## src/rtl/calendar_pkg.sv

```systemverilog
// Shared constants for the calendar date-setting sequencer: state codes,
// field indices and the per-field digit blink masks.
package calendar_pkg;

    localparam logic [1:0] ST_RUN   = 2'd0;
    localparam logic [1:0] ST_DAY   = 2'd1;
    localparam logic [1:0] ST_MONTH = 2'd2;
    localparam logic [1:0] ST_YEAR  = 2'd3;

    localparam int FLD_DAY  = 0;
    localparam int FLD_MON  = 1;
    localparam int FLD_YEAR = 2;

    localparam logic [5:0] MASK_DAY  = 6'b000011;
    localparam logic [5:0] MASK_MON  = 6'b001100;
    localparam logic [5:0] MASK_YEAR = 6'b110000;

    function automatic logic [2:0] field_inc(input logic [1:0] st);
        logic [2:0] oh;
        oh = '0;
        case (st)
            ST_DAY:   oh[FLD_DAY]  = 1'b1;
            ST_MONTH: oh[FLD_MON]  = 1'b1;
            ST_YEAR:  oh[FLD_YEAR] = 1'b1;
            default:  oh = '0;
        endcase
        return oh;
    endfunction

    function automatic logic [5:0] field_mask(input logic [1:0] st);
        case (st)
            ST_DAY:   return MASK_DAY;
            ST_MONTH: return MASK_MON;
            ST_YEAR:  return MASK_YEAR;
            default:  return 6'b000000;
        endcase
    endfunction

endpackage

```

## src/rtl/calendar_set_ctrl_if.sv

```systemverilog
// Key / carry inputs and calendar-facing outputs of the date-setting sequencer.
interface calendar_set_ctrl_if;

    logic       key_mode_p;
    logic       key_inc_lvl;
    logic       day_carry_in;
    logic [2:0] cnt_inc;
    logic       full_flag;
    logic [1:0] set_mode;
    logic [5:0] blink_mask;

    modport master (
        output key_mode_p, key_inc_lvl, day_carry_in,
        input  cnt_inc, full_flag, set_mode, blink_mask
    );

    modport slave (
        input  key_mode_p, key_inc_lvl, day_carry_in,
        output cnt_inc, full_flag, set_mode, blink_mask
    );

endinterface

```

## src/rtl/calendar_key_repeat.sv

```systemverilog
// Increment-key edge detector with hold-to-repeat; one pulse on the press,
// then one per REPEAT_RATE_MS once the key has been held REPEAT_DELAY_MS.
module calendar_key_repeat #(
    parameter int unsigned REPEAT_DELAY_MS = 500,
    parameter int unsigned REPEAT_RATE_MS  = 100
) (
    input  logic Clk,
    input  logic Reset,
    input  logic ms_tick,
    input  logic key_lvl,
    input  logic disarm,
    output logic inc_due,
    output logic inc_p
);

    localparam int REP_W = $clog2(REPEAT_DELAY_MS) + 1;

    logic             key_prev_q, key_prev_d;
    logic             dis_q, dis_d;
    logic [REP_W-1:0] rep_cnt_q, rep_cnt_d;
    logic             inc_p_q, inc_p_d;
    logic [REP_W-1:0] rep_nxt;
    logic             edge_seen;
    logic             active;

    always_comb begin
        // NOTE: every always_comb output gets a default first so no path can infer a latch.
        inc_due   = 1'b0;
        rep_cnt_d = '0;
        rep_nxt   = rep_cnt_q + 1'b1;
        edge_seen = key_lvl & ~key_prev_q;
        active    = key_lvl & ~dis_q & ~disarm;
        // once disarmed, stay quiet until the key is released
        dis_d      = key_lvl & (dis_q | disarm);
        key_prev_d = key_lvl;
        if (active) begin
            if (edge_seen) begin
                inc_due = 1'b1;
            end else if (ms_tick) begin
                if (rep_nxt >= REP_W'(REPEAT_DELAY_MS)) begin
                    inc_due   = 1'b1;
                    rep_cnt_d = REP_W'(REPEAT_DELAY_MS - REPEAT_RATE_MS);
                end else begin
                    rep_cnt_d = rep_nxt;
                end
            end else begin
                rep_cnt_d = rep_cnt_q;
            end
        end
        inc_p_d = inc_due;
    end

    // NOTE: sequential state uses non-blocking assignments so all flops update together.
    always_ff @(posedge Clk or posedge Reset) begin
        if (Reset) begin
            key_prev_q <= 1'b0;
            dis_q      <= 1'b0;
            rep_cnt_q  <= '0;
            inc_p_q    <= 1'b0;
        end else begin
            key_prev_q <= key_prev_d;
            dis_q      <= dis_d;
            rep_cnt_q  <= rep_cnt_d;
            inc_p_q    <= inc_p_d;
        end
    end

    assign inc_p = inc_p_q;

endmodule

```

## src/rtl/calendar_set_ctrl.sv

```systemverilog
// Date-setting sequencer: mode FSM, ms prescaler, idle timeout, midnight carry
// gating and digit blink for the calendar counter block.
module calendar_set_ctrl #(
    parameter int unsigned CLK_HZ          = 50_000_000,
    parameter int unsigned TIMEOUT_MS      = 10_000,
    parameter int unsigned REPEAT_DELAY_MS = 500,
    parameter int unsigned REPEAT_RATE_MS  = 100,
    parameter int unsigned BLINK_HALF_MS   = 250
) (
    input  logic                Clk,
    input  logic                Reset,
    calendar_set_ctrl_if.slave  bus
);

    import calendar_pkg::*;

    localparam int unsigned PRESC = CLK_HZ / 1000;
    localparam int PRESC_W = $clog2(PRESC) + 1;
    localparam int IDLE_W  = $clog2(TIMEOUT_MS) + 1;
    localparam int BL_W    = $clog2(BLINK_HALF_MS) + 1;

    logic [PRESC_W-1:0] presc_q, presc_d;
    logic [1:0]         state_q, state_d;
    logic [IDLE_W-1:0]  idle_q, idle_d;
    logic [BL_W-1:0]    blink_cnt_q, blink_cnt_d;
    logic               phase_q, phase_d;
    logic               carry_pend_q, carry_pend_d;
    logic               full_flag_q, full_flag_d;
    logic [5:0]         blink_mask_q, blink_mask_d;

    logic              ms_tick;
    logic              in_set;
    logic              timeout;
    logic              mode_chg;
    logic              carry_any;
    logic              inc_due;
    logic              inc_p;
    logic [IDLE_W-1:0] idle_nxt;
    logic [BL_W-1:0]   blink_nxt;

    assign ms_tick = (presc_q == PRESC_W'(PRESC - 1));
    assign in_set  = (state_q != ST_RUN);

    calendar_key_repeat #(
        .REPEAT_DELAY_MS(REPEAT_DELAY_MS),
        .REPEAT_RATE_MS (REPEAT_RATE_MS)
    ) u_key_repeat (
        .Clk    (Clk),
        .Reset  (Reset),
        .ms_tick(ms_tick),
        .key_lvl(bus.key_inc_lvl),
        .disarm (bus.key_mode_p | timeout | ~in_set),
        .inc_due(inc_due),
        .inc_p  (inc_p)
    );

    always_comb begin
        presc_d  = ms_tick ? '0 : presc_q + 1'b1;
        idle_nxt = idle_q + 1'b1;
        timeout  = in_set & ms_tick & ~bus.key_mode_p & ~bus.key_inc_lvl &
                   (idle_nxt >= IDLE_W'(TIMEOUT_MS));

        state_d = state_q;
        if (bus.key_mode_p) begin
            state_d = state_q + 2'd1;   // SET_YEAR wraps to RUN
        end else if (timeout) begin
            state_d = ST_RUN;
        end
        mode_chg = (state_d != state_q);

        idle_d = idle_q;
        if (bus.key_mode_p || bus.key_inc_lvl || state_d == ST_RUN) begin
            idle_d = '0;
        end else if (ms_tick) begin
            idle_d = idle_nxt;
        end

        // carry waits in carry_pend until RUN and until no inc pulse is going out
        carry_any    = carry_pend_q | bus.day_carry_in;
        full_flag_d  = carry_any & (state_d == ST_RUN) & ~inc_due;
        carry_pend_d = carry_any & ~full_flag_d;

        blink_nxt   = blink_cnt_q + 1'b1;
        blink_cnt_d = blink_cnt_q;
        phase_d     = phase_q;
        if (mode_chg || state_d == ST_RUN) begin
            blink_cnt_d = '0;
            phase_d     = 1'b0;
        end else if (ms_tick) begin
            if (blink_nxt >= BL_W'(BLINK_HALF_MS)) begin
                blink_cnt_d = '0;
                phase_d     = ~phase_q;
            end else begin
                blink_cnt_d = blink_nxt;
            end
        end
        blink_mask_d = (phase_d && !bus.key_inc_lvl) ? field_mask(state_d) : 6'b000000;
    end

    always_ff @(posedge Clk or posedge Reset) begin
        if (Reset) begin
            presc_q      <= '0;
            state_q      <= ST_RUN;
            idle_q       <= '0;
            blink_cnt_q  <= '0;
            phase_q      <= 1'b0;
            carry_pend_q <= 1'b0;
            full_flag_q  <= 1'b0;
            blink_mask_q <= '0;
        end else begin
            presc_q      <= presc_d;
            state_q      <= state_d;
            idle_q       <= idle_d;
            blink_cnt_q  <= blink_cnt_d;
            phase_q      <= phase_d;
            carry_pend_q <= carry_pend_d;
            full_flag_q  <= full_flag_d;
            blink_mask_q <= blink_mask_d;
        end
    end

    assign bus.set_mode   = state_q;
    assign bus.cnt_inc    = inc_p ? field_inc(state_q) : 3'b000;
    assign bus.full_flag  = full_flag_q;
    assign bus.blink_mask = blink_mask_q;

endmodule

```

## src/flat_wrapper.sv

```systemverilog
// flat-port wrapper written by rule: the top's interface ports become plain ports
module calendar_set_ctrl_flat import calendar_pkg::*;
#(
    parameter int unsigned CLK_HZ          = 50_000_000,
    parameter int unsigned TIMEOUT_MS      = 10_000,
    parameter int unsigned REPEAT_DELAY_MS = 500,
    parameter int unsigned REPEAT_RATE_MS  = 100,
    parameter int unsigned BLINK_HALF_MS   = 250
)
  (Clk, Reset, bus_key_mode_p, bus_key_inc_lvl, bus_day_carry_in, bus_cnt_inc, bus_full_flag, bus_set_mode, bus_blink_mask);
  calendar_set_ctrl_if bus_i ();
  input  logic Clk;
  input  logic Reset;
  input wire logic [$bits(bus_i.key_mode_p)-1:0] bus_key_mode_p;
  input wire logic [$bits(bus_i.key_inc_lvl)-1:0] bus_key_inc_lvl;
  input wire logic [$bits(bus_i.day_carry_in)-1:0] bus_day_carry_in;
  output wire logic [$bits(bus_i.cnt_inc)-1:0] bus_cnt_inc;
  output wire logic [$bits(bus_i.full_flag)-1:0] bus_full_flag;
  output wire logic [$bits(bus_i.set_mode)-1:0] bus_set_mode;
  output wire logic [$bits(bus_i.blink_mask)-1:0] bus_blink_mask;
  assign bus_i.key_mode_p = bus_key_mode_p;
  assign bus_i.key_inc_lvl = bus_key_inc_lvl;
  assign bus_i.day_carry_in = bus_day_carry_in;
  assign bus_cnt_inc = bus_i.cnt_inc;
  assign bus_full_flag = bus_i.full_flag;
  assign bus_set_mode = bus_i.set_mode;
  assign bus_blink_mask = bus_i.blink_mask;
  calendar_set_ctrl #(.CLK_HZ(CLK_HZ), .TIMEOUT_MS(TIMEOUT_MS), .REPEAT_DELAY_MS(REPEAT_DELAY_MS), .REPEAT_RATE_MS(REPEAT_RATE_MS), .BLINK_HALF_MS(BLINK_HALF_MS)) u_core (.Clk(Clk), .Reset(Reset), .bus(bus_i));
endmodule
```

## config.mk

```make
export PLATFORM = asap7
export DESIGN_NAME = calendar_set_ctrl_flat
export DESIGN_NICKNAME = d
export VERILOG_FILES = /design/src/rtl/calendar_pkg.sv /design/src/rtl/calendar_set_ctrl_if.sv /design/src/rtl/calendar_key_repeat.sv /design/src/rtl/calendar_set_ctrl.sv /design/src/flat_wrapper.sv
export SDC_FILE = /design/constraint.sdc
export NUM_CORES = 1
export LEC_CHECK = 0
export CAP_MARGIN = 10
export CORE_MARGIN = 1
export CORE_UTILIZATION = 28
export CORNER = TC
export DETAILED_ROUTE_END_ITERATION = 8
export DONT_BUFFER_PORTS = 1
export SETUP_SLACK_MARGIN = 40.0
export SYNTH_ARGS = -nofsm -noshare
export SYNTH_HDL_FRONTEND = slang
export SYNTH_SLANG_ARGS = --single-unit
```

## constraint.sdc

```tcl
# times in ps, capacitances in fF
create_clock -name Clk -period 990 [get_ports Clk]
set_clock_uncertainty 15 [all_clocks]
set_input_delay 99 -clock Clk [delete_from_list [all_inputs] [get_ports Clk]]
set_output_delay 99 -clock Clk [all_outputs]
set_load 2 [all_outputs]
```

== Yosys cells after proc, flatten, opt, wreduce, memory -nomap -nowiden ==
Cells that the tools add are included.
Widths: inputs -> output; s select.

* Word-level logic and storage cells: 87
* Bits in registers: 65
* Input bits: 5

* $add $sub $neg: 5
* Reduce and logical (&&, ||, !) cells: 9
* Equal/unequal tests: 9
* Multiplexer cells: 25
* Bitwise gates (word level): 24
* $lt $le $gt $ge: 3

{| class="wikitable"
|+ Operators with widths
! cell !! number
|-
| $mux 10 || 4
|-
| $mux 15 || 2
|-
| $mux 9 || 3
|-
| $pmux 6 s3 || 1
|-
| $add 17x1->17 const B || 1
|-
| $eq 17x16->1 const B || 1
|-
| $mux 17 || 1
|-
| $add 15x1->15 const B || 1
|-
| $ge 15x14->1 const B || 1
|-
| $and 1x1->1 || 11
|-
| $add 10x1->10 const B || 1
|-
| $ge 10x9->1 const B || 1
|-
| $mux 1 || 10
|-
| $add 9x1->9 const B || 1
|-
| $ge 9x8->1 const B || 1
|-
| $not 1->1 || 9
|-
| $eq 2x2->1 const B || 4
|-
| $mux 6 || 1
|-
| $reduce_bool 2->1 || 3
|-
| $eq 2x1->1 const B || 2
|-
| $mux 2 || 2
|-
| $or 1x1->1 || 4
|-
| $logic_or 1x1->1 || 3
|-
| $mux 3 || 1
|-
| other kinds (6) || 6
|}

== Logic depth before layout (Yosys ltp) ==
Gate-level depths: netlist of run 1.

* Word-level depth: 14
* Gate-level depth with buffers: 10

== Cells and area by module ==
From an unflattened synthesis of run 1, not the netlist that was laid out.

* Cell total of the unflattened synthesis: 339
* Area, all modules: 49.907 sq um

{| class="wikitable"
|+ By module, submodules not included
! module !! area each (sq um) !! seq. area each (sq um) !! cells each !! instances
|-
| calendar_set_ctrl || 39.235 || 18.196 || 261 || 1
|-
| calendar_key_repeat || 10.673 || 4.549 || 78 || 1
|}

== Least setup slack after synthesis of run 1 ==
No wires, ideal clock.

* Path type: flip-flop to flip-flop
* From: reg u_core.idle_q[5]
* To: reg u_core.blink_mask_q[3] (netlist: u_core.bus.blink_mask[3])
* Library setup time: 22.0 ps
* Arrival time: 377.8 ps
* Clock period less this slack: 414.8 ps
* Slack: 575.2 ps
* Cell stages (with the launch flop): 9
* Path buffers: 1
* Path through: DFFASRHQNx1 OR5x1 BUFx3 OR4x1 XOR2x2 AND5x1 AO221x2 OA21x2 AND4x2

* Longest elaborated chain between the ends: 10
* Elaborated cells on any way between the ends: 15

{| class="wikitable"
|+ Ends and longest elaborated chain
! what !! line !! source
|-
| start: declaration || calendar_set_ctrl.sv:24 || <nowiki>logic [IDLE_W-1:0] idle_q, idle_d;</nowiki>
|-
| start signal: assignment || calendar_set_ctrl.sv:113 || <nowiki>idle_q <= idle_d;</nowiki>
|-
| $add 15x1->15 * || calendar_set_ctrl.sv:59 || <nowiki>idle_nxt = idle_q + 1'b1;</nowiki>
|-
| $ge 15x14->1 * || calendar_set_ctrl.sv:61 || <nowiki>(idle_nxt >= IDLE_W'(TIMEOUT_MS));</nowiki>
|-
| $and 1x1->1 * || calendar_set_ctrl.sv:60 || <nowiki>timeout = in_set & ms_tick & ~bus.key_mode_p & ~bus.key_inc_lvl &</nowiki>
|-
| $mux 2 * || calendar_set_ctrl.sv:66 || <nowiki>end else if (timeout) begin</nowiki>
|-
| $mux 2 * || calendar_set_ctrl.sv:64 || <nowiki>if (bus.key_mode_p) begin</nowiki>
|-
| $ne 2x2->1 or $logic_not 2->1 (tied branches) || calendar_set_ctrl.sv:69, calendar_set_ctrl.sv:86 ||
|-
| $logic_or 1x1->1 || calendar_set_ctrl.sv:86 || <nowiki>if (mode_chg || state_d == ST_RUN) begin</nowiki>
|-
| $mux 1 || calendar_set_ctrl.sv:86 ||
|-
| $logic_and 1x1->1 || calendar_set_ctrl.sv:97 || <nowiki>blink_mask_d = (phase_d && !bus.key_inc_lvl) ? field_mask(state_d) : 6'b000000;</nowiki>
|-
| $mux 6 * || calendar_set_ctrl.sv:97 ||
|-
| end signal: assignment || calendar_set_ctrl.sv:118 || <nowiki>blink_mask_q <= blink_mask_d;</nowiki>
|-
| end: declaration || calendar_set_ctrl.sv:29 || <nowiki>logic [5:0] blink_mask_q, blink_mask_d;</nowiki>
|}

Every way passes the cells marked *; elsewhere a longest branch is shown, timed or not.
A chain may end at the register's enable or synchronous reset.

== Worst setup path in the final report of run 1 ==
* From: reg u_core.idle_q[5]
* To: reg u_core.idle_q[2]

* Longest elaborated chain between the ends: 8
* Elaborated cells on any way between the ends: 9

{| class="wikitable"
|+ Ends and longest elaborated chain
! what !! line !! source
|-
| $add 15x1->15 * || calendar_set_ctrl.sv:59 ||
|-
| $ge 15x14->1 * || calendar_set_ctrl.sv:61 ||
|-
| $and 1x1->1 * || calendar_set_ctrl.sv:60 ||
|-
| $mux 2 * || calendar_set_ctrl.sv:66 ||
|-
| $mux 2 * || calendar_set_ctrl.sv:64 ||
|-
| $logic_not 2->1 * || calendar_set_ctrl.sv:72 || <nowiki>if (bus.key_mode_p || bus.key_inc_lvl || state_d == ST_RUN) begin</nowiki>
|-
| $logic_or 1x1->1 * || calendar_set_ctrl.sv:72 ||
|-
| $mux 15 or $reduce_bool 2->1 (tied branches) || -- ||
|}

Marked as above.

==> key figures, run 1 <==
Outcome
  • Run status: complete, no violations

Synthesis
  • Seq/Total Area, Yosys: 0.470
  • Top cells by area, synth: DFFASRHQNx1 (47%), OR3x1 (5.2%), OAI21x1 (4.3%)
  • Post-Synthesis Cell Area: 48.4 sq um
  • #FFs+latches synth: 60
  • Syn_area_per_cell: 0.149 sq um
  • Largest area contributor in the netlist: DFFASRHQNx1
  • Post-Synthesis Cells: 326
  • Synth async-reset ratio: 1.00
  • Dominant synthesized flop cell: DFFASRHQNx1
  • Synth top area share: 0.470
  • Ys Warns: 1
  • Synth cell types: 32

Route
  • Drt pass-1 iters: 4
  • Wl on M2: 330 um
  • Routed WL: 787 um
  • M3 wire len: 382 um
  • DRC viols: 0
  • DRT antenna net count: 0
  • Vias/cell: 6.44
  • Initial DRC Count: 89
  • M4 routed WL: 55 um
  • Vias: 3136
  • Drt wl/cell: 1.62 um

Floorplan
  • Die span in x: 15.2 um
  • Initial Util: 0.285
  • Core Region: 170 sq um
  • # rows: 48
  • Die ar.: 230 sq um
  • Die height: 15.2 um
  • I/O pin count: 17

Power and ir drop
  • Clock Power Share: 0.514
  • Peak supply drop: 0.000771 V
  • Switching share of power: 0.330
  • Combinational power share: 0.089
  • Seq pwr share: 0.397
  • Internal: 0.0000753 W
  • Pleak: 37.7 nW
  • Power Dens Cells: 2050 nW/um^2
  • Net Switching: 0.0000372 W

Clock network
  • Hold buffer count at CTS: 0
  • Post-CTS Setup Bufs: 0
  • Root Driver: BUFx4
  • Clock slew at reported path FFs: 23 ps
  • CTS sink count: 60
  • Num CTS Buffers: 9
  • Clock latency at the later pin of the worst-skew pair: 63 ps
  • Clock Tree Buf Depth: 2
  • TritonCTS clock tree: built
  • # H-tree levels: 3
  • Resized Gates After CTS: 0

Setup path
  • Critical Path Max Stage Delay: 84 ps
  • CP Class: reg2reg
  • Critical path startpoint category: register
  • Crit-path cells: OR5x1 > OR4x1 > XOR2x2 > AND5x1 > AO221x2 > NOR2x1 > OA211x2
  • Worst path buffer plus inverter count: 0
  • R2R Path End: u_core.idle_q[2]
  • Cell family with most CP delay: simple AND/OR/NAND/NOR gates
  • Crit end category: register
  • Worst-path fanout max: 15
  • Worst R2R Start: u_core.idle_q[5]
  • Worst Path Required: 1032 ps
  • Worst-case reg-to-reg path depth: 7
  • Slowest-stage cell, CP: DFFASRHQNx1
  • R2R setup slack: 530 ps
  • Worst path arrival time: 502 ps

Global route
  • First-pass GRT wire length: 1.33 mm
  • Total grt overflow: 0
  • Tot GR Track Use: 0.0450
  • Largest net degree at the start of global routing: 61
  • Vias in the first global route: 2877

Placed design
  • Port bufs: 0
  • Routability cong.: 0.519
  • Post-DP HPWL: 554 um

Cells and area
  • Antenna cells: 0
  • Reg area: 22.7 sq um
  • Area Growth Syn to Fin: 13.1%
  • Final core utilization: 0.322
  • Multi-input logic area: 22.8 sq um
  • Share of cells above drive strength 1: 0.248
  • Fillcell total: 808
  • Nets: 391

Timing
  • Achievable Freq: 2170 MHz
  • Slew Limit Fails: 0
  • Endpoints failing setup: 0
  • Period utilisation layout: 0.465
  • Setup TNS: 0 ps
  • Hold Vio Cnt, Final: 0
  • Worst slew margin: 0.399
  • Final min period: 460 ps
  • Worst-margin pin slew: 192 ps
  • RSZ-0062 raised after global routing: no

Hold path
  • Hold Path Depth: 1
  • Hold WC Path Type: in2reg
  • Hold Path Origin: bus_key_inc_lvl
  • Hold Path Sink: u_core.u_key_repeat.inc_p

Run
  • Max_cap viols: 0
[how the worst max path moves through the flow]
stage	startpoint	endpoint	cells after the start
detailed placement	u_core.idle_q[5]	u_core.idle_q[2]	7
finish	u_core.idle_q[5]	u_core.idle_q[2]	7
global route	u_core.idle_q[5]	u_core.idle_q[2]	7
CTS	u_core.idle_q[5]	u_core.idle_q[2]	7
floorplan	u_core.idle_q[5]	u_core.bus.blink_mask[3]	8
global placement	u_core.idle_q[5]	u_core.idle_q[2]	7
[through the flow]
step,setup slack (ps),total power [W],area [sq um],hold WS (ps),instances
floorplan,575,0.0000556,51.0,40.5,385
global placement,542,0.0000558,52.9,41.9,470
detailed placement,535,0.0000559,52.9,43.9,470
CTS,531,0.000114,54.7,2.59,486
global route,518,0.000117,54.8,13.6,487
finish,530,0.000113,54.8,18.7,487
[flip-flops by register name (all words and copies together), names as in the netlist]
| name | flops |
|---|---|
| u_core.u_key_repeat.inc_p | 1 |
| u_core.u_key_repeat.rep_cnt_q | 9 |
| u_core.blink_cnt_q | 8 |
| u_core.u_key_repeat.key_prev_q | 1 |
| u_core.presc_q | 17 |
| u_core.phase_q | 1 |
| u_core.carry_pend_q | 1 |
| u_core.u_key_repeat.dis_q | 1 |
| u_core.bus.full_flag | 1 |
| u_core.bus.blink_mask | 3 |
| u_core.idle_q | 15 |
| u_core.bus.set_mode | 2 |
[area by class of cell]
| class | instances | share of cell area |
|---|---|---|
| clock buffer | 12 | 0.0274 |
| clock inverter | 4 | 0.00639 |
| inverter | 39 | 0.0322 |
| multi-input combinational | 214 | 0.417 |
| sequential | 60 | 0.415 |
| tap | 96 | 0.0511 |
| tie | 60 | 0.0479 |
| timing repair buffer | 2 | 0.00293 |
[metal layers]
layer / share of wire / global-route usage / vias up
M3: 0.49 / 0.0851 / 125
M7: 0 / 0 / -
M4: 0.070 / 0.0217 / 25
M6: 0 / 0 / 0
M1: - / - / 1186
M5: 0.024 / 0.0131 / 0
M2: 0.42 / 0.101 / 1800
[Yosys cell counts (all sizes together) (2+ instances only)]
cell type	n
OA21	14
XOR2	11
DFFASRHQN	60
OR3	29
XNOR2	11
OR2	9
NAND2	15
AOI211	2
AND4	8
AND5	3
AO221	2
NOR3	3
OR4	15
OR5	3
OAI21	18
AND2	16
INV	39
BUF	12
AO21	9
AND3	19
AOI21	3
NOR2	10
OA211	12
[power by group through the flow]
stage / Combinational [W] / Clock, W / Sequential, W
6_report: 0.0000100 / 0.0000579 / 0.0000446
4_1_cts: 0.0000100 / 0.0000593 / 0.0000446
5_1_grt: 0.0000108 / 0.0000615 / 0.0000447
2_1_floorplan: 0.0000103 / 0 / 0.0000454
3_3_place_gp: 0.00000991 / 0 / 0.0000459
3_5_place_dp: 0.00000997 / 0 / 0.0000459
[placed cells by master (no fill, tap or decap), drive strengths merged, types with 8 or more instances in the layout]
master / count
AND2: 16
AND3: 19
AND4: 8
AO21: 9
BUF: 14
DFFASRHQN: 60
INV: 43
NAND2: 15
NOR2: 10
OA21: 14
OA211: 12
OAI21: 18
OR2: 9
OR3: 29
OR4: 15
TIEHI: 60
XNOR2: 11
XOR2: 11
[worst reg2reg max path, stage by stage (launching register included)]
cell         delay, ps
DFFASRHQNx1         84
OR5x1               74
OR4x1               55
XOR2x2              41
AND5x1              43
AO221x2             39
NOR2x1              43
OA211x2             61
[logic make-up (layout without fill, tap and decap cells)]
family / Yosys count / count (layout) / share of synthesized area
other: 1 / 60 / 0.000903
AND/OR/NAND/NOR: 131 / 131 / 0.257
AO/OA/AOI/OAI: 61 / 61 / 0.141
XOR/XNOR: 22 / 22 / 0.0729
flip-flops: 60 / 60 / 0.470
buffers and inverters: 51 / 57 / 0.0578
No activity file was read; power rests on OpenSTA's default activity.
==> inputs of run 2 (changes only) <==
==> constraint.sdc (replaced) <==
# times in ps, capacitances in fF
create_clock -name Clk -period 370 [get_ports Clk]
set_clock_uncertainty 15 [all_clocks]
set_input_delay 37 -clock Clk [delete_from_list [all_inputs] [get_ports Clk]]
set_output_delay 37 -clock Clk [all_outputs]
set_load 2 [all_outputs]
==> key figures, run 2 (synthesized netlist as in run 1, its figures left out) <==
Clock network
  • Root Driver: BUFx4
  • TritonCTS clock tree: built
  • Clock latency at the later pin of the worst-skew pair: 63 ps
  • Clock Tree Buf Depth: 2
  • Clock slew at reported path FFs: 22 ps
  • # H-tree levels: 3
  • Num CTS Buffers: 9
  • CTS sink count: 60

Route
  • Wl on M2: 372 um
  • DRT antenna net count: 0
  • M3 wire len: 479 um
  • Drt pass-1 iters: 3
  • Initial DRC Count: 62
  • Routed WL: 924 um
  • M4 routed WL: 48 um
  • DRC viols: 0
  • Vias: 3499
  • Drt wl/cell: 1.63 um
  • Vias/cell: 6.17

Timing
  • Worst-margin pin slew: 128 ps
  • Setup TNS: -523 ps
  • Slew Limit Fails: 0
  • Worst slew margin: 0.599
  • Period utilisation layout: 1.08
  • RSZ-0062 raised after global routing: yes
  • Endpoints failing setup: 27
  • Final min period: 398 ps
  • Worst setup margin: -27.9 ps
  • Hold Vio Cnt, Final: 0
  • WHS: 5.53 ps
  • Achievable Freq: 2510 MHz

Setup path
  • Worst-case reg-to-reg path depth: 8
  • Critical path startpoint category: register
  • R2R Path End: u_core.bus.blink_mask[4]
  • Slowest-stage cell, CP: DFFASRHQNx1
  • R2R setup slack: -28 ps
  • Crit-path cells: OR5x1 > BUFx6f > OR3x1 > XNOR2x2 > OA211x2 > AO221x2 > AOI21x1 > AND5x2
  • Worst R2R Start: u_core.idle_q[5]
  • Critical Path Max Stage Delay: 63 ps
  • Worst path buffer plus inverter count: 1
  • Cell count along the critical path: 8
  • CP endpoint: u_core.bus.blink_mask[4]
  • Cell family with most CP delay: simple AND/OR/NAND/NOR gates
  • Crit end category: register
  • Worst path arrival time: 428 ps
  • Worst Path Required: 400 ps
  • Critical path startpoint: u_core.idle_q[5]
  • CP Class: reg2reg
  • Worst-path fanout max: 6

Cells and area
  • Largest register FFs: 17
  • Most frequent cells in the layout: DFFASRHQNx1 (60), TIEHIx1 (60), BUFx3 (58)
  • Reg area: 22.7 sq um
  • Antenna cells: 0
  • Fillcell total: 830
  • Fin cells: 567
  • Register with the most flip-flops: u_core.presc_q
  • Final core utilization: 0.366
  • Share of cells above drive strength 1: 0.380
  • Nets: 472
  • Area Growth Syn to Fin: 28.6%
  • Regs by FF count: u_core.presc_q x17, u_core.idle_q x15, u_core.u_key_repeat.rep_cnt_q x9
  • Multi-input logic area: 23.2 sq um

Floorplan
  • Die span in x: 15.2 um
  • Die ar.: 230 sq um
  • Die height: 15.2 um
  • I/O pin count: 17
  • Core Region: 170 sq um
  • Initial Util: 0.285
  • # rows: 48

Power and ir drop
  • Switching share of power: 0.325
  • Seq pwr share: 0.376
  • Internal: 0.000211 W
  • Peak supply drop: 0.00152 V
  • Clock Power Share: 0.480
  • Power Dens Cells: 5020 nW/um^2
  • Net Switching: 0.000102 W
  • Pleak: 52.9 nW
  • Combinational power share: 0.143

Global route
  • Total grt overflow: 0
  • Tot GR Track Use: 0.0531
  • Largest net degree at the start of global routing: 33
  • First-pass GRT wire length: 1.56 mm
  • Vias in the first global route: 3340

Hold path
  • Hold WC Path Type: in2reg

Run
  • Max_cap viols: 0

Outcome
  • Failing checks: negative setup slack
  • Run status: finished, violations left

Placed design
  • Routability cong.: 0.540
  • Port bufs: 0
  • Post-Place Worst Slack: -39.8 ps
  • Inst Count DP: 524
  • Post-DP HPWL: 677 um
-- run 2: what timing repair did --
item	4_1_cts	5_1_grt
hold endpoints to repair	44	1
setup buffers	4	7
hold buffers	15	1
setup endpoints to repair	37	40
gates resized for setup	4	4
gates cloned	1	0
pin swaps	19	20
-- run 2: power groups by stage --
stage	Combinational [W]	Clock, W	Sequential, W
after floorplan	0.0000275	0	0.000121
after global placement	0.0000374	0	0.000121
after detailed placement	0.0000376	0	0.000121
after CTS	0.0000447	0.000153	0.000118
after global routing	0.0000475	0.000160	0.000118
final	0.0000448	0.000150	0.000118
-- run 2: worst min-delay path by stage --
stage,to,cells after the start,from,slack (ps)
CTS,u_core.u_key_repeat.key_prev_q,3,bus_key_inc_lvl,0.02
floorplan,u_core.u_key_repeat.key_prev_q,0,bus_key_inc_lvl,12
finish,u_core.blink_cnt_q[6],3,bus_key_mode_p,6
global placement,u_core.u_key_repeat.key_prev_q,0,bus_key_inc_lvl,12
detailed placement,u_core.u_key_repeat.key_prev_q,0,bus_key_inc_lvl,12
global route,u_core.blink_cnt_q[6],3,bus_key_mode_p,3
-- run 2: metal layers --
metal,vias up,global-route usage,share of wire
M1,1349,-,-
M2,1997,0.116,0.40
M3,131,0.109,0.52
M4,22,0.0152,0.052
M5,0,0.0190,0.026
M6,0,0,0
M7,-,0,0
-- run 2: layout make-up --
type,count,share of cell area
inverter,39,0.0283
clock inverter,3,0.00351
tie,60,0.0421
multi-input combinational,215,0.373
clock buffer,12,0.0241
tap,96,0.0450
timing repair buffer,82,0.119
sequential,60,0.365
-- run 2: worst min-delay path, cell delays in order --
cell     delay (ps)
AO221x2          24
AOI21x1          18
AND3x1           20
-- run 2: stage by stage --
stage | power (W) | instance area (sq um)
after floorplan | 0.000149 | 51.1
after global placement | 0.000158 | 57.9
after detailed placement | 0.000159 | 57.9
after CTS | 0.000315 | 61.4
after global routing | 0.000325 | 62.3
final | 0.000312 | 62.3
==> inputs of run 3 (changes only) <==
--- a/config.mk
+++ b/config.mk
@@ -14,4 +14,6 @@
 export SETUP_SLACK_MARGIN = 40.0
 export SYNTH_ARGS = -nofsm -noshare
 export SYNTH_HDL_FRONTEND = slang
+export SYNTH_HIERARCHICAL = 1
+export SYNTH_MINIMUM_KEEP_SIZE = 0
 export SYNTH_SLANG_ARGS = --single-unit
==> key figures, run 3 <==
Floorplan
  • Die ar.: 236 sq um
  • Die height: 15.4 um
  • Initial Util: 0.284
  • Die span in x: 15.4 um
  • # rows: 49
  • I/O pin count: 17
  • Core Region: 176 sq um

Timing
  • Worst slew margin: 0.334
  • Hold Vio Cnt, Final: 0
  • Final min period: 447 ps
  • Endpoints failing setup: 40
  • Achievable Freq: 2240 MHz
  • Worst-margin pin slew: 213 ps
  • WHS: 2.55 ps
  • Period utilisation layout: 1.21
  • Slew Limit Fails: 0
  • Worst setup margin: -76.6 ps
  • RSZ-0062 raised after global routing: yes

Setup path
  • Worst path most repeated cell: AO21x1
  • Worst R2R Start: u_core/idle_q[3]
  • R2R setup slack: -77 ps
  • Crit end category: register
  • Worst path arrival time: 477 ps
  • Worst-path fanout max: 5
  • Worst Path Required: 401 ps
  • Worst path buffer plus inverter count: 2
  • Slowest-stage cell, CP: DFFASRHQNx1
  • Crit-path cells: OR4x2 > OR4x1 > OR3x1 > XNOR2x2 > AO31x2 > AND3x4 > INVx3 > INVx2 > AND3x1 > OA211x2 > AO21x1 > AO21x1 > OA21x2
  • CP Class: reg2reg
  • Critical path startpoint category: register
  • Cell family with most CP delay: simple AND/OR/NAND/NOR gates
  • Critical Path Max Stage Delay: 65 ps
  • Worst-case reg-to-reg path depth: 13
  • R2R Path End: u_core/carry_pend_q

Cells and area
  • Largest register FFs: 17
  • Area Growth Syn to Fin: 27.6%
  • Fillcell total: 805
  • Commonest non-fill, non-tap cell in the layout: BUFx3
  • Share of cells above drive strength 1: 0.404
  • Fin cells: 581
  • Most frequent cells in the layout: BUFx3 (63), DFFASRHQNx1 (60), TIEHIx1 (60)
  • Antenna cells: 0
  • Regs by FF count: u_core/presc_q x17, u_core/idle_q x15, u_core/u_key_repeat/rep_cnt_q x9
  • Register with the most flip-flops: u_core/presc_q
  • Nets: 484

Placed design
  • Routability cong.: 0.577
  • Port bufs: 0
  • Post-DP HPWL: 616 um
  • Inst Count DP: 532

Synthesis
  • Post-Synthesis Cell Area: 49.9 sq um
  • Ys Warns: 34
  • #FFs+latches synth: 60
  • Post-Synthesis Cells: 339
  • Dominant synthesized flop cell: DFFASRHQNx1
  • Commonest cells in the netlist: DFFASRHQNx1 (60), INVx1 (37), AND3x1 (28)
  • Seq/Total Area, Yosys: 0.456
  • Top cells by area, synth: DFFASRHQNx1 (46%), XOR2x2 (5.5%), AND3x1 (4.9%)
  • Synth top area share: 0.456
  • Syn_area_per_cell: 0.147 sq um
  • Largest area contributor in the netlist: DFFASRHQNx1
  • Top-count cell post-synth: DFFASRHQNx1
  • Synth async-reset ratio: 1.00
  • Synth cell types: 32

Global route
  • Largest net degree at the start of global routing: 49
  • Total grt overflow: 0
  • Vias in the first global route: 3376
  • Tot GR Track Use: 0.0509
  • First-pass GRT wire length: 1.53 mm

Outcome
  • Run status: finished, violations left
  • Failing checks: negative setup slack

Clock network
  • Clock latency at the later pin of the worst-skew pair: 62 ps
  • Num CTS Buffers: 9
  • Root Driver: BUFx4
  • Clock slew at reported path FFs: 21 ps
  • CTS sink count: 60
  • # H-tree levels: 3
  • Clock Tree Buf Depth: 2
  • TritonCTS clock tree: built

Power and ir drop
  • Internal: 0.000211 W
  • Switching share of power: 0.335
  • Combinational power share: 0.181
  • Pleak: 55.1 nW
  • Net Switching: 0.000106 W
  • Peak supply drop: 0.00157 V
  • Seq pwr share: 0.377
  • Power Dens Cells: 4970 nW/um^2
  • Clock Power Share: 0.442

Route
  • DRT antenna net count: 0
  • DRC viols: 0
  • Wl on M2: 378 um
  • Initial DRC Count: 110
  • Vias: 3647
  • M4 routed WL: 66 um
  • M3 wire len: 474 um
  • Routed WL: 947 um
  • Vias/cell: 6.28
  • Drt pass-1 iters: 4
  • Drt wl/cell: 1.63 um

Hold path
  • Hold WC Path Type: in2async

Run
  • Max_cap viols: 0
run 3: worst max-delay path by stage:
stage / end / cells past startpoint / from
detailed placement: u_core/u_key_repeat/rep_cnt_q[7] / 11 / u_core/idle_q[0]
floorplan: u_core/carry_pend_q / 15 / u_core/presc_q[0]
global route: u_core/carry_pend_q / 13 / u_core/idle_q[3]
finish: u_core/carry_pend_q / 13 / u_core/idle_q[3]
global placement: u_core/u_key_repeat/rep_cnt_q[7] / 11 / u_core/idle_q[0]
CTS: u_core/carry_pend_q / 13 / u_core/idle_q[0]
run 3: logic make-up (layout without fill, tap and decap cells):
group | count (synthesis) | in the layout | synth area share
AND/OR/NAND/NOR | 137 | 138 | 0.257
buffers and inverters | 55 | 140 | 0.0649
AO/OA/AOI/OAI | 57 | 57 | 0.130
flip-flops | 60 | 60 | 0.456
XOR/XNOR | 28 | 28 | 0.0900
other | 2 | 60 | 0.00175
run 3: stage by stage:
stage | area [sq um] | total power [W] | worst slack, ps | util | setup TNS (ps)
floorplan | 52.7 | 0.000163 | -132 | - | -1917
global placement | 58.6 | 0.000168 | -71.9 | 0.334 | -1474
detailed placement | 58.6 | 0.000168 | -78.2 | 0.334 | -1676
CTS | 62.1 | 0.000315 | -78.3 | 0.353 | -1636
global route | 63.7 | 0.000329 | -86.2 | 0.362 | -2117
finish | 63.7 | 0.000317 | -76.6 | 0.362 | -1817
run 3: power by group through the flow:
stage	sequential [W]	combinational [W]	clock, W
after global placement	0.000123	0.0000448	0
after CTS	0.000119	0.0000533	0.000142
after detailed placement	0.000123	0.0000451	0
after floorplan	0.000123	0.0000393	0
final	0.000119	0.0000572	0.000140
after global routing	0.000120	0.0000604	0.000149
run 3: layout make-up:
class,count,area [sq um],share of cell area
multi-input cells,223,24.5,0.384
flip-flops and latches,60,22.7,0.357
repair buffers,85,7.55,0.119
well taps,98,2.86,0.0449
tie cells,60,2.62,0.0412
inverters,38,1.76,0.0277
clock buffers,14,1.52,0.0238
repair inverters,2,0.102,0.00160
clock inverters,1,0.0729,0.00114
run 3: what timing repair did:
item	CTS	global route
setup endpoints to repair	47	47
pin swaps	9	20
cloned	1	2
hold buffers	15	1
resized for setup	6	13
hold endpoints to repair	71	1
setup buffers	7	8
run 3: tightest hold or removal path: stages:
cell   delay [ps]
BUFx2          15
BUFx2          19
INVx1           8
BUFx2          35
run 3: routing by layer:
metal / part of all wire / vias to the layer above / GRT usage
M7: 0 / - / 0
M6: 0 / 0 / 0
M2: 0.40 / 2068 / 0.110
M3: 0.50 / 167 / 0.105
M5: 0.029 / 0 / 0.0218
M4: 0.070 / 21 / 0.0123
M1: - / 1391 / -
